`config.mk`:
```
export PLATFORM = ihp-sg13g2
export DESIGN_NAME = data_mem_ctrl
export DESIGN_NICKNAME = d
export VERILOG_FILES = /design/src/rtl/data_mem_pkg.sv /design/src/rtl/data_mem_array.sv /design/src/rtl/data_mem_ctrl.sv
export SDC_FILE = /design/constraint.sdc
export NUM_CORES = 1
export LEC_CHECK = 0
export CORE_MARGIN = 20
export CORE_UTILIZATION = 60
export DETAILED_ROUTE_END_ITERATION = 7
export DONT_BUFFER_PORTS = 1
export GPL_ROUTABILITY_DRIVEN = 0
export GPL_TIMING_DRIVEN = 0
export HOLD_SLACK_MARGIN = 0.15
export PLACE_DENSITY_LB_ADDON = 0.3
export SLEW_MARGIN = 20
export SYNTH_ARGS = -nofsm -noshare
export SYNTH_HDL_FRONTEND = slang
export SYNTH_SLANG_ARGS = --single-unit
```
`constraint.sdc`:
```
create_clock -name clk -period 4.3 [get_ports clk]
set_input_delay 0.43 -clock clk [delete_from_list [all_inputs] [get_ports clk]]
set_output_delay 0.43 -clock clk [all_outputs]
set_load 0.02 [all_outputs]
```
`src/rtl/data_mem_pkg.sv`:
```
// Shared types and constants for the data memory controller.
// Holds the controller FSM encoding and the read-latency counter sizing.
package data_mem_pkg;

  typedef enum logic [1:0] {
    ST_CLEAR = 2'd0,
    ST_IDLE  = 2'd1,
    ST_BUSY  = 2'd2
  } state_t;

  localparam int RD_LAT_MAX = 8;
  localparam int LAT_CNT_W  = 3;

endpackage

```
`src/rtl/data_mem_array.sv`:
```
// Word-addressed storage with one byte-enabled write port and one
// asynchronous read port; contents have no reset.
module data_mem_array #(
  parameter int DATA_W = 16,
  parameter int ADDR_W = 6,
  parameter int DEPTH  = 64
) (
  input  logic                  clk,
  input  logic                  we,
  input  logic [ADDR_W-1:0]     waddr,
  input  logic [DATA_W-1:0]     wdata,
  input  logic [DATA_W/8-1:0]   wbe,
  input  logic [ADDR_W-1:0]     raddr,
  output logic [DATA_W-1:0]     rdata
);

  logic [DATA_W-1:0] mem [DEPTH];

  always_ff @(posedge clk) begin
    if (we) begin
      for (int i = 0; i < DATA_W / 8; i++) begin
        if (wbe[i]) mem[waddr][i*8 +: 8] <= wdata[i*8 +: 8];
      end
    end
  end

  assign rdata = mem[raddr];

endmodule

```
`src/rtl/data_mem_ctrl.sv`:
```
// Data memory controller: valid/ready request port, byte-lane writes,
// configurable read latency, clear-after-reset sequencing and range checking.
module data_mem_ctrl
  import data_mem_pkg::*;
#(
  parameter int DATA_W         = 16,
  parameter int ADDR_W         = 6,
  parameter int DEPTH          = 64,
  parameter int RD_LAT         = 1,
  parameter int CLEAR_ON_RESET = 1
) (
  input  logic                  clk,
  input  logic                  rst,
  input  logic                  req_valid,
  output logic                  req_ready,
  input  logic                  req_we,
  input  logic [ADDR_W-1:0]     req_addr,
  input  logic [DATA_W-1:0]     req_wdata,
  input  logic [DATA_W/8-1:0]   req_be,
  output logic                  rsp_valid,
  output logic [DATA_W-1:0]     rsp_rdata,
  output logic                  rsp_err,
  output logic                  init_done
);

  localparam int                    BE_W     = DATA_W / 8;
  localparam logic [ADDR_W-1:0]     LAST_IDX = ADDR_W'(DEPTH - 1);
  localparam logic [ADDR_W:0]       DEPTH_V  = (ADDR_W + 1)'(DEPTH);
  localparam logic [LAT_CNT_W-1:0]  LAT_INIT = LAT_CNT_W'(RD_LAT - 1);
  localparam logic [LAT_CNT_W-1:0]  LAT_LAST = LAT_CNT_W'(1);

  state_t                 state, state_nxt;
  logic [ADDR_W-1:0]      clr_idx;
  logic [LAT_CNT_W-1:0]   lat_cnt;
  logic [ADDR_W-1:0]      rd_addr_q;
  logic                   rd_err_q;
  logic                   in_range;
  logic                   accept;
  logic                   mem_we;
  logic [ADDR_W-1:0]      mem_waddr;
  logic [DATA_W-1:0]      mem_wdata;
  logic [BE_W-1:0]        mem_wbe;
  logic [ADDR_W-1:0]      mem_raddr;
  logic [DATA_W-1:0]      mem_rdata;
  logic [DATA_W-1:0]      merged;

  // Handshake: a request transfers on a rising edge where req_valid && req_ready;
  // the requester must hold req_* stable while req_valid is high and req_ready is low.
  assign accept   = req_valid && req_ready;
  assign in_range = {1'b0, req_addr} < DEPTH_V;

  // During BUSY the captured address drives the read port so a held request cannot disturb it.
  assign mem_raddr = (state == ST_BUSY) ? rd_addr_q : req_addr;

  always_comb begin
    merged = mem_rdata;
    for (int i = 0; i < BE_W; i++) begin
      if (req_be[i]) merged[i*8 +: 8] = req_wdata[i*8 +: 8];
    end
  end

  data_mem_array #(
    .DATA_W (DATA_W),
    .ADDR_W (ADDR_W),
    .DEPTH  (DEPTH)
  ) u_array (
    .clk   (clk),
    .we    (mem_we),
    .waddr (mem_waddr),
    .wdata (mem_wdata),
    .wbe   (mem_wbe),
    .raddr (mem_raddr),
    .rdata (mem_rdata)
  );

  always_ff @(posedge clk) begin
    if (rst) state <= ST_CLEAR;
    else     state <= state_nxt;
  end

  always_comb begin
    state_nxt = state;
    case (state)
      ST_CLEAR: if (CLEAR_ON_RESET == 0 || clr_idx == LAST_IDX) state_nxt = ST_IDLE;
      ST_IDLE:  if (accept && !req_we && RD_LAT > 1) state_nxt = ST_BUSY;
      ST_BUSY:  if (lat_cnt == LAT_LAST) state_nxt = ST_IDLE;
      default:  state_nxt = ST_CLEAR;
    endcase
  end

  // Single write mux: the clear sequencer owns the port in CLEAR, requests in IDLE.
  always_comb begin
    req_ready = 1'b0;
    mem_we    = 1'b0;
    mem_waddr = req_addr;
    mem_wdata = req_wdata;
    mem_wbe   = req_be;
    case (state)
      ST_CLEAR: begin
        if (CLEAR_ON_RESET != 0) begin
          mem_we    = 1'b1;
          mem_waddr = clr_idx;
          mem_wdata = '0;
          mem_wbe   = '1;
        end
      end
      ST_IDLE: begin
        req_ready = 1'b1;
        mem_we    = req_valid && req_we && in_range;
      end
      default: ;
    endcase
  end

  always_ff @(posedge clk) begin
    if (rst) begin
      clr_idx   <= '0;
      lat_cnt   <= '0;
      init_done <= 1'b0;
      rd_addr_q <= '0;
      rd_err_q  <= 1'b0;
    end else begin
      if (state == ST_CLEAR) begin
        clr_idx <= clr_idx + 1'b1;
        if (state_nxt == ST_IDLE) init_done <= 1'b1;
      end
      if (accept && !req_we) begin
        rd_addr_q <= req_addr;
        rd_err_q  <= !in_range;
        lat_cnt   <= LAT_INIT;
      end else if (state == ST_BUSY) begin
        lat_cnt <= lat_cnt - 1'b1;
      end
    end
  end

  // Out-of-range accesses report 0 data; response fields hold between pulses.
  always_ff @(posedge clk) begin
    if (rst) begin
      rsp_valid <= 1'b0;
      rsp_rdata <= '0;
      rsp_err   <= 1'b0;
    end else begin
      rsp_valid <= 1'b0;
      if (accept && (req_we || RD_LAT == 1)) begin
        rsp_valid <= 1'b1;
        rsp_err   <= !in_range;
        rsp_rdata <= !in_range ? '0 : (req_we ? merged : mem_rdata);
      end else if (state == ST_BUSY && lat_cnt == LAT_LAST) begin
        rsp_valid <= 1'b1;
        rsp_err   <= rd_err_q;
        rsp_rdata <= rd_err_q ? '0 : mem_rdata;
      end
    end
  end

endmodule

```
# After elaboration in Yosys (flattened, before gate mapping)
# Memories as Yosys holds them, arrays and structs flattened.
# Index checks and enable logic that the tools add are counted.
totals:
  regBits: 35
  ramBits: 1024
  inputBits: 28
  output_inout_bits: 20
  wordCells: 46
  n_memories: 1
memory_table:
  columns: ["memory", "words", "word_bits", "rd", "rd_clocked_by_memory_dff", "wr", "line", "text"]
  rows:
  - ["u_array.mem", 64, 16, 1, 0, 1, "data_mem_array.sv:17", "logic [DATA_W-1:0] mem [DEPTH];"]
classes:
  addsub: 2
  n_eq_ne: 5
  muxes: 22
  reduce_logical: 9
ops:
  columns: ["op", "n"]
  rows:
  - ["$mux 16", 4]
  - ["$mux 8", 2]
  - ["$mux 6", 2]
  - ["$mux 1", 9]
  - ["$add 6x1->6 const B", 1]
  - ["$eq 6x6->1 const B", 1]
  - ["$mux 2", 3]
  - ["$pmux 2 s3", 1]
  - ["$eq 2x1->1 const B", 2]
  - ["$logic_and 1x1->1", 4]
  - ["$eq 3x1->1 const B", 1]
  - ["$sub 3x1->3 const B", 1]
  - ["$eq 2x2->1 const B", 1]
  - ["$logic_not 2->1", 1]
  - ["$pmux 1 s2", 1]
  - ["$reduce_and 2->1", 1]
  - ["$reduce_bool 2->1", 1]
  - ["$reduce_or 2->1", 1]
  - ["$logic_not 1->1", 1]

# Logic depth before layout (Yosys ltp)
# Gate-level depths: netlist of the first run.
# An unclocked memory read counts as a cell.
depth:
  ltp_word: 6
  mapped_depth: 15

# Modules after synthesis
# From an unflattened synthesis of the first run, not the netlist that was laid out.
unflattened:
  hier_cells: 3365
  area_unflattened_um2: 93882.0
by_module_without_submodules:
  columns: ["module", "n_inst", "cells_per_inst", "area_each_um2", "seq_area_each_um2"]
  rows:
  - ["data_mem_array", 1, 3135, 89953.8, 50164.5]
  - ["data_mem_ctrl", 1, 230, 3928.2, 1714.6]

# Worst setup path after synthesis of the first run
# OpenSTA, ideal clock, no wires.
synth_path:
  kind: "in2reg"
  from: "in req_addr[2]"
  to: "reg rsp_rdata[0]"
  setup_time_ns: 0.119
  t_arrival_ns: 1.559
  slack_ns: 2.622
  stages: 10
  cell_sequence: "buf_2 > mux2_1 > buf_2 > buf_8 > buf_8 > buf_4 > mux4_1 > a221oi_1 > a221oi_1 > or2_1"
synth_via:
  elab_chain_cells: 5
  elab_cells_between_ends: 6
  classes_between: "mux (5); memory (1)"
synth_rtl:
  columns: ["element", "line", "text"]
  rows:
  - ["start, declared", "data_mem_ctrl.sv:17", "input logic [ADDR_W-1:0] req_addr,"]
  - ["$mux 6 *", "data_mem_ctrl.sv:53", "assign mem_raddr = (state == ST_BUSY) ? rd_addr_q : req_addr;"]
  - ["$mem_v2 64x16 *", null, null]
  - ["$mux 8", "data_mem_ctrl.sv:58", "if (req_be[i]) merged[i*8 +: 8] = req_wdata[i*8 +: 8];"]
  - ["$mux 16", "data_mem_ctrl.sv:148", "rsp_rdata <= !in_range ? '0 : (req_we ? merged : mem_rdata);"]
  - ["$mux 16 *", "data_mem_ctrl.sv:145", "if (accept && (req_we || RD_LAT == 1)) begin"]
  - ["end signal, assigned", "data_mem_ctrl.sv:148", null]
  - ["end signal, assigned", "data_mem_ctrl.sv:152", "rsp_rdata <= rd_err_q ? '0 : mem_rdata;"]
  - ["end, declared", "data_mem_ctrl.sv:21", "output logic [DATA_W-1:0] rsp_rdata,"]
# Mark *: on every way between the ends. The rest lies on a longest branch, timed or not. The select of a mux whose other input is x is not followed.
# A chain may end at the register's enable or synchronous reset.

# Worst setup path in the final report of the first run
layout_path:
  from: "reg state[0]"
  to: "reg rsp_rdata[7]"
layout_via:
  elab_chain_cells: 6
  elab_cells_between_ends: 12
  classes_between: "eq/ne (2); mux (6); reduce/logical (3); memory (1)"
layout_rtl:
  columns: ["element", "line", "text"]
  rows:
  - ["start, declared", "data_mem_ctrl.sv:32", "state_t state, state_nxt;"]
  - ["start signal, assigned", "data_mem_ctrl.sv:78", "else state <= state_nxt;"]
  - ["$eq 2x2->1", "data_mem_ctrl.sv:53, data_mem_ctrl.sv:149", null]
  - ["$mux 6", "data_mem_ctrl.sv:53", null]
  - ["$mem_v2 64x16", null, null]
  - ["$mux 8", "data_mem_ctrl.sv:58", null]
  - ["$mux 16", "data_mem_ctrl.sv:148", null]
  - ["$mux 16", "data_mem_ctrl.sv:145", null]
# Parallel ways exist; a longest one is shown, timed or not. The select of a mux whose other input is x is not followed.

==> results.ini, run 1 <==
[clock_network]
clk_pin_slew_worst_paths_ps = 30
clk_path_buf_depth = 4
numCtsBuffers = 182
htreeDepth = 5
tritoncts = done
root_buffer = buf_16
clock-sinks = 1059
clock_latency_ps = 420
postCtsSetupBuffers = 0

[drt]
wl_metal3_mm = 132
firstDrtPassIters = 5
vias = 40267
wire_per_inst_um = 52.5
viasPerCell = 7.09
wl_metal2_mm = 118
routed_wl_mm = 298
drtAntennaViolNets = 0
drc = 0
wl_metal4_mm = 37.3
drt_iter0_drc = 4613

[place]
place_ws_ps = -279
dp_hpwl_mm = 230
numPortBuffers = 0

[pwr]
power.density_nw_per_um2 = 213
finalPower_mw = 24.1
peakVddDrop_mv = 3.84
power.leakage_nw = 3540

[critical_path]
cp.required_ps = 4590
r2r-start = state[0]$_SDFF_PP0_
arrival_ps = 4570
endpoint_kind = flip-flop
r2r_cells = 17
worstReg2RegEnd = rsp_rdata[7]$_SDFFE_PP0P_
r2r_slack_ps = 20
crit_type = reg -> reg
path_max_fanout = 8
start_kind = flip-flop

[global_route]
grtUsageTotal_pct = 19.7
antenna_found_initial = 3
grt_start_max_net_pins = 17
overflow = 0
grt_pass1_wl_mm = 393
grt_pass1_vias = 38416

[floorplanning]
fp.dieW_um = 438
coreArea_um2 = 156000
ios = 48
num_rows = 104
initial_core_util_pct = 60.8
die_h_um = 438
taps = 0
fp.dieArea_um2 = 192000

[hold_path]
hold_start = req_wdata[7]
holdPathEnd = rsp_rdata[7]$_SDFFE_PP0P_
worstHoldPathCells = 3
hp-class = in -> reg

[sta]
drv_fanout = 2
fin_worst_skew_ps = 17.3
setup_tns_ps = 0
max_freq_mhz = 234
max_slew_margin_pct = 63.1
rsz0062_at_grt = false
final-hold-violation-count = 0
finalSetupViolCount = 0
post-route-period-util_pct = 99.5
post-route-min-period_ps = 4280
drv_slew = 0
tightest_slew_ps = 925
setup_slack_ps = 23.2

[logic_synthesis]
synth_cell_type_count = 39
synth_ff_type = dfrbpq_1
yosysTopAreaCell = dfrbpq_1
synth_warnings = 1
yosysMostFrequentCell = mux2_1
synth_area_leaders = dfrbpq_1 (55%), mux2_1 (21%), mux4_1 (5.4%)
synth-seq-cells = 1059
synth.top_cell.area_share_pct = 54.6
seq_area_frac_synth_pct = 54.6
synth_area_um2 = 95000
avgSynthCellArea_um2 = 22.9
synth_common_cells = mux2_1 (1091), dfrbpq_1 (1059), nand2_1 (367)
syn_inst = 4146

[outcome]
violations = max-fanout violations
status = complete, but fails checks

[final_layout]
fillers = 6217
layout-drive-gt1-share_pct = 9.94
final_util_pct = 72.5
finalNetCount = 5696
syn_to_final_growth_pct = 19.2

[run]
max-cap-violations = 0

report_power, final:
group	switching (mW)	internal, mW
logic	0.727	0.414
registers	0.0173	13.4
clock network	3.18	6.36
what timing repair did:
action	CTS	global route
gates resized for setup	1	1
hold buffers	2	0
hold endpoints to repair	2	0
setup endpoints to repair	6	1
layout make-up:
class / count / area [um^2] / share of cell area, %
multi-input combinational: 2548 / 36500 / 32.2
buffer: 499 / 6400 / 5.64
inverter: 38 / 209 / 0.184
timing repair buffer: 280 / 2050 / 1.81
clock buffer: 188 / 8530 / 7.53
sequential: 1059 / 51900 / 45.8
tie: 1060 / 7690 / 6.79
antenna: 6 / 32.7 / 0.0288
through the flow:
stage	cell area, um^2	instances	hold slack, ps
after floorplan	103000	5204	262
after global placement	103000	5204	271
after detailed placement	105000	5482	276
after CTS	113000	5672	168
after global routing	113000	5678	180
final	113000	5678	224
cell families (layout without fill, tap and decap cells):
| group | Yosys count | in the layout | synth area share [%] |
|---|---|---|---|
| compound gates | 341 | 341 | 3.58 |
| simple gates | 972 | 972 | 8.47 |
| xor+xnor | 8 | 8 | 0.122 |
| flops | 1059 | 1059 | 54.6 |
| mux | 1227 | 1227 | 26.3 |
| buf+inv | 537 | 1005 | 6.95 |
| other cells | 2 | 1066 | 0.0153 |
sequential cells by signal (all words and copies together) (netlist names):
| name | flops |
|---|---|
| u_array.mem | 1024 |
| rsp_rdata | 16 |
| clr_idx | 6 |
| rd_addr_q | 6 |
| lat_cnt | 3 |
| state | 2 |
| init_done | 1 |
| rsp_valid | 1 |
critical path, stage by stage (launching register included):
cell,delay [ps]
dfrbpq_1,190
buf_8,80
nand2b_2,100
buf_8,80
buf_1,280
mux2_1,200
buf_8,120
buf_16,90
buf_1,680
buf_16,250
buf_2,380
buf_8,180
buf_1,560
mux4_1,290
a22oi_1,130
nand3_1,320
nand4_1,110
o21ai_1,70
cells in the final DEF, fill, tap and decap left out, types with 135 or more instances in the layout:
master	count
nand2_1	367
o21ai_1	226
buf_16	195
dfrbpq_1	1059
mux2_1	1091
buf_1	422
nand3_1	150
tiehi	1059
buf_4	164
nor2_1	223
mux4_1	135
how the worst max path moves through the flow:
stage	start	to	slack (ps)	cells past startpoint
floorplan	req_addr[2]	rsp_rdata[0]$_SDFFE_PP0P_	2620	10
global placement	req_addr[0]	rsp_rdata[8]$_SDFFE_PP0P_	1770	9
detailed placement	state[0]$_SDFF_PP0_	rsp_rdata[14]$_SDFFE_PP0P_	-280	16
CTS	state[0]$_SDFF_PP0_	rsp_rdata[8]$_SDFFE_PP0P_	30	18
global route	state[0]$_SDFF_PP0_	rsp_rdata[14]$_SDFFE_PP0P_	30	16
finish	state[0]$_SDFF_PP0_	rsp_rdata[7]$_SDFFE_PP0P_	20	17
routing by layer:
metal	part of all wire, %	GRT usage, %
Metal2	40	40.0
Metal3	44	32.2
Metal5	3.6	2.06
Metal4	12	5.48
(Power assumes the default switching activity.)
==> run 2, diff against run 1 <==
--- a/config.mk
+++ b/config.mk
@@ -5,6 +5,7 @@
 export SDC_FILE = /design/constraint.sdc
 export NUM_CORES = 1
 export LEC_CHECK = 0
+export ABC_AREA = 1
 export CORE_MARGIN = 20
 export CORE_UTILIZATION = 60
 export DETAILED_ROUTE_END_ITERATION = 7
==> results.ini, run 2 <==
[outcome]
status = complete, but fails checks
violations = max-fanout violations

[hold_path]
hp-class = in -> reg

[logic_synthesis]
seq_area_frac_synth_pct = 51.7
synth-seq-cells = 1059
yosysMostFrequentCell = nand2_1
synth_area_um2 = 100000
synth_cell_type_count = 27
avgSynthCellArea_um2 = 15.8
synth_ff_type = dfrbpq_1
syn_inst = 6340
synth_common_cells = nand2_1 (1591), nand3_1 (1064), dfrbpq_1 (1059)
synth.top_cell.area_share_pct = 51.7
synth_area_leaders = dfrbpq_1 (52%), nand2_1 (12%), nand3_1 (9.6%)
yosysTopAreaCell = dfrbpq_1
synth_warnings = 1

[clock_network]
clk_pin_slew_worst_paths_ps = 20
numCtsBuffers = 182
ctsResizeCount = 0
clk_path_buf_depth = 4
clock_latency_ps = 420
hold_buffers = 19
tritoncts = done
htreeDepth = 5
postCtsSetupBuffers = 0
root_buffer = buf_16
clock-sinks = 1059

[run]
max-cap-violations = 0

[floorplanning]
ios = 48
coreArea_um2 = 165000
taps = 0
num_rows = 107
fp.dieW_um = 449
die_h_um = 449
initial_core_util_pct = 60.8
fp.dieArea_um2 = 202000

[global_route]
grtUsageTotal_pct = 25.1
antenna_found_initial = 2
overflow = 0
grt_pass1_wl_mm = 528
grt_start_max_net_pins = 17
grt_pass1_vias = 52450

[pwr]
power.density_nw_per_um2 = 203
peakVddDrop_mv = 14.0
finalPower_mw = 24.5
power.leakage_nw = 3610

[final_layout]
layout-drive-gt1-share_pct = 9.44
final_cell_mix = nand2_1 (1591), nand3_1 (1064), dfrbpq_1 (1059), tiehi (1059), o21ai_1 (1054)
syn_to_final_growth_pct = 20.2
seqCellArea_um2 = 51900
multi_input_area_um2 = 38700
fillers = 7177
layout_commonest_cell = nand2_1
finalNetCount = 8142
largest_reg_flops = 1024
regMostFlops = u_array.mem
reg_top3 = u_array.mem (1024), rsp_rdata (16)

[sta]
fin_worst_skew_ps = 15.0
rsz0062_at_grt = false
final-hold-violation-count = 0
max_slew_margin_pct = 67.7
setup_tns_ps = 0
post-route-min-period_ps = 3970
drv_fanout = 2
max_freq_mhz = 252
tightest_slew_ps = 811
post-route-period-util_pct = 92.4
finalSetupViolCount = 0
drv_slew = 0

[critical_path]
endpoint_kind = flip-flop
crit_type = reg -> reg
cpMostUsedCell = buf_8
worstPathCellList = buf_8, nand2_2, nand2_2, buf_8, nand2_2, buf_8, inv_2, buf_8, buf_16, buf_1, buf_8, buf_1, buf_8, buf_1, nand3_1, nand3_1, nand3_1, nand3_1, nand3_1, nand2_1, nand2_1
arrival_ps = 4270
path_max_fanout = 8
slowest_stage = buf_1
cp.required_ps = 4590
start_kind = flip-flop
cp_slowest_stage_delay_ps = 530

[place]
dp_hpwl_mm = 319
numPortBuffers = 0

[drt]
vias = 59568
routed_wl_mm = 406
drc = 0
firstDrtPassIters = 6
wire_per_inst_um = 50.0
viasPerCell = 7.34
drtAntennaViolNets = 0
drt_iter0_drc = 9376

-- run 2: layout make-up --
type | count | area share, %
tie cells | 1060 | 6.38
inverters | 87 | 0.420
diodes | 2 | 0.00902
plain buffers | 680 | 7.69
multi-input cells | 4512 | 32.1
repair buffers | 532 | 3.34
flip-flops and latches | 1059 | 43.0
clock buffers | 188 | 7.07
-- run 2: final timing paths --
check / to / slack [ps] / cells past startpoint / start
min: rsp_rdata[4]$_SDFFE_PP0P_ / 240 / 4 / req_wdata[4]
min reg2reg: u_array.mem[42][5]$_DFFE_PP_ / 280 / 2 / u_array.mem[42][5]$_DFFE_PP_
max: rsp_rdata[1]$_SDFFE_PP0P_ / 330 / 21 / state[1]$_SDFF_PP0_
max reg2reg: rsp_rdata[1]$_SDFFE_PP0P_ / 330 / 21 / state[1]$_SDFF_PP0_
-- run 2: routing by layer --
metal | up-vias | part of all wire, % | global-route usage [%] | wire [um]
Metal1 | 24456 | - | - | -
Metal2 | 26749 | 32 | 48.2 | 131000
Metal3 | 6773 | 40 | 38.0 | 161000
Metal4 | 1590 | 22 | 12.4 | 88600
Metal5 | - | 6.2 | 3.62 | 25300
-- run 2: cells by family after synthesis --
kind of cell	synth area share (%)
AND/OR/NAND/NOR	28.3
buffers and inverters	9.75
AO/OA/AOI/OAI	10.2
XOR/XNOR	0.0145
other	0.0145
flip-flops	51.7
-- run 2: metrics by stage --
| step | hold slack, ps | util (%) | setup WS (ps) | cell area, um^2 | std cells |
|---|---|---|---|---|---|
| floorplan | 265 | - | 2780 | 108000 | 7398 |
| global placement | 274 | 65.4 | 1830 | 108000 | 7398 |
| detailed placement | 278 | 67.7 | 521 | 112000 | 7911 |
| CTS | 160 | 73.0 | 504 | 121000 | 8118 |
| global route | 178 | 73.0 | 428 | 121000 | 8118 |
| finish | 244 | 73.0 | 327 | 121000 | 8120 |
-- run 2: power by group --
group / internal, mW / total, mW / switching [mW]
Combinational: 0.364 / 1.48 / 1.12
Clock: 6.36 / 9.63 / 3.26
Sequential: 13.4 / 13.4 / 0.0193
-- run 2: worst max-delay path, delay by kind of cell, from the launching register on --
kind,cells,cell delay [ps]
buffers and inverters,11,2260
flip-flops,1,180
AND/OR/NAND/NOR,10,1350
==> run 3, diff against run 2 <==
--- a/config.mk
+++ b/config.mk
@@ -13,7 +13,7 @@
 export GPL_ROUTABILITY_DRIVEN = 0
 export GPL_TIMING_DRIVEN = 0
 export HOLD_SLACK_MARGIN = 0.15
-export PLACE_DENSITY_LB_ADDON = 0.3
+export PLACE_DENSITY_LB_ADDON = 0.2
 export SLEW_MARGIN = 20
 export SYNTH_ARGS = -nofsm -noshare
 export SYNTH_HDL_FRONTEND = slang
==> results.ini, run 3 (synthesis results as in run 2) <==
[outcome]
status = complete, but fails checks
violations = max-fanout violations

[critical_path]
endpoint_kind = flip-flop
r2r_slack_ps = 390
cp.required_ps = 4590
arrival_ps = 4210
start_kind = flip-flop
cp_slowest_stage_delay_ps = 530
slowest_stage = buf_1
crit_type = reg -> reg
r2r_cells = 21
cp_num_buf_inv = 11
critical-path-top-delay-family = buffers and inverters
cp_num_cells = 21
cpMostUsedCell = buf_8
path_max_fanout = 8
worstPathCellList = buf_8, nand2_2, nand2_2, buf_8, nand2_2, buf_8, inv_2, buf_8, buf_16, buf_1, buf_8, buf_1, buf_8, buf_1, nand3_1, nand3_1, nand3_1, nand3_1, nand3_1, nand2_1, nand2_1

[global_route]
grt_start_max_net_pins = 17
grt_pass1_vias = 52059
grtUsageTotal_pct = 25.1
antenna_found_initial = 1
overflow = 0
grt_pass1_wl_mm = 528

[sta]
post-route-min-period_ps = 3910
max_slew_margin_pct = 66.1
fin_worst_skew_ps = 13.4
finalSetupViolCount = 0
tightest_slew_ps = 851
setup_tns_ps = 0
drv_fanout = 1
final-hold-violation-count = 0
drv_slew = 0
rsz0062_at_grt = false
post-route-period-util_pct = 91.0
max_freq_mhz = 256

[final_layout]
final_cell_mix = nand2_1 (1591), nand3_1 (1064), dfrbpq_1 (1059), tiehi (1059), o21ai_1 (1054)
finalNetCount = 8142
final_util_pct = 73.0
largest_reg_flops = 1024
syn_to_final_growth_pct = 20.2
regMostFlops = u_array.mem
reg_top3 = u_array.mem (1024), rsp_rdata (16)
layout-drive-gt1-share_pct = 9.44
layout_commonest_cell = nand2_1

[place]
numPortBuffers = 0
dp_hpwl_mm = 321

[pwr]
p_int_mw = 20.1
combPwrFrac_pct = 6.0
power.density_nw_per_um2 = 204
sequentialPowerShare_pct = 54.7
p_clk_share_pct = 39.3
power.switching_mw = 4.42
swShare_pct = 18.0
power.leakage_nw = 3570
peakVddDrop_mv = 18.9

[run]
max-cap-violations = 0

[floorplanning]
ios = 48
initial_core_util_pct = 60.8
die_h_um = 449
taps = 0
coreArea_um2 = 165000
fp.dieW_um = 449
num_rows = 107
fp.dieArea_um2 = 202000

[clock_network]
htreeDepth = 5
clk_path_buf_depth = 4
clk_pin_slew_worst_paths_ps = 20
clock_latency_ps = 420
clock-sinks = 1059
root_buffer = buf_16
ctsResizeCount = 0
postCtsSetupBuffers = 0
tritoncts = done
hold_buffers = 19
numCtsBuffers = 182

[hold_path]
hp-class = in -> reg
worstHoldPathCells = 4

[drt]
drc = 0
viasPerCell = 7.32
routed_wl_mm = 404
firstDrtPassIters = 8
drtAntennaViolNets = 0
drt_iter0_drc = 9629
vias = 59396
wire_per_inst_um = 49.8

==> run 3: power by group through the flow <==
stage	registers, mW	logic [mW]	clock network [mW]
CTS	13.4	1.34	9.47
global route	13.4	1.47	9.82
detailed placement	13.5	1.33	0
floorplan	13.5	0.664	0
global placement	13.5	1.18	0
finish	13.4	1.48	9.66
==> run 3: worst paths after layout <==
check / startpoint / endpoint
max: state[1]$_SDFF_PP0_ / rsp_rdata[5]$_SDFFE_PP0P_
min reg2reg: u_array.mem[38][6]$_DFFE_PP_ / u_array.mem[38][6]$_DFFE_PP_
min: req_wdata[2] / rsp_rdata[2]$_SDFFE_PP0P_
max reg2reg: state[1]$_SDFF_PP0_ / rsp_rdata[5]$_SDFFE_PP0P_
==> run 3: through the flow <==
step           power, mW  cell area [um^2]  hold WS, ps  setup slack, ps  std cells
2_1_floorplan       14.2            108000          265             2780       7398
3_3_place_gp        14.7            108000          274             1880       7398
3_5_place_dp        14.9            112000          279              629       7911
4_1_cts             24.2            121000          154              635       8118
5_1_grt             24.7            121000          171              479       8118
6_report            24.6            121000          224              387       8119
==> run 3: worst register-to-register path, delay by kind of cell, from the launching register on <==
| family | cells | stage delay [ps] |
|---|---|---|
| flip-flops | 1 | 180 |
| AND/OR/NAND/NOR | 10 | 1330 |
| buffers and inverters | 11 | 2290 |
==> run 3: per-layer routing <==
metal	wire (um)	track usage, %	vias to the layer above
Metal1	-	-	24463
Metal2	133000	49.8	26746
Metal3	168000	39.8	6847
Metal4	85600	10.8	1340
Metal5	17300	1.60	-
==> run 3: cell type report <==
class	instances	area, um^2
flip-flops and latches	1059	51900
fillers	7427	44600
multi-input cells	4512	38700
plain buffers	680	9280
clock buffers	188	8530
tie cells	1060	7690
repair buffers	532	4030
inverters	87	506
diodes	1	5.44
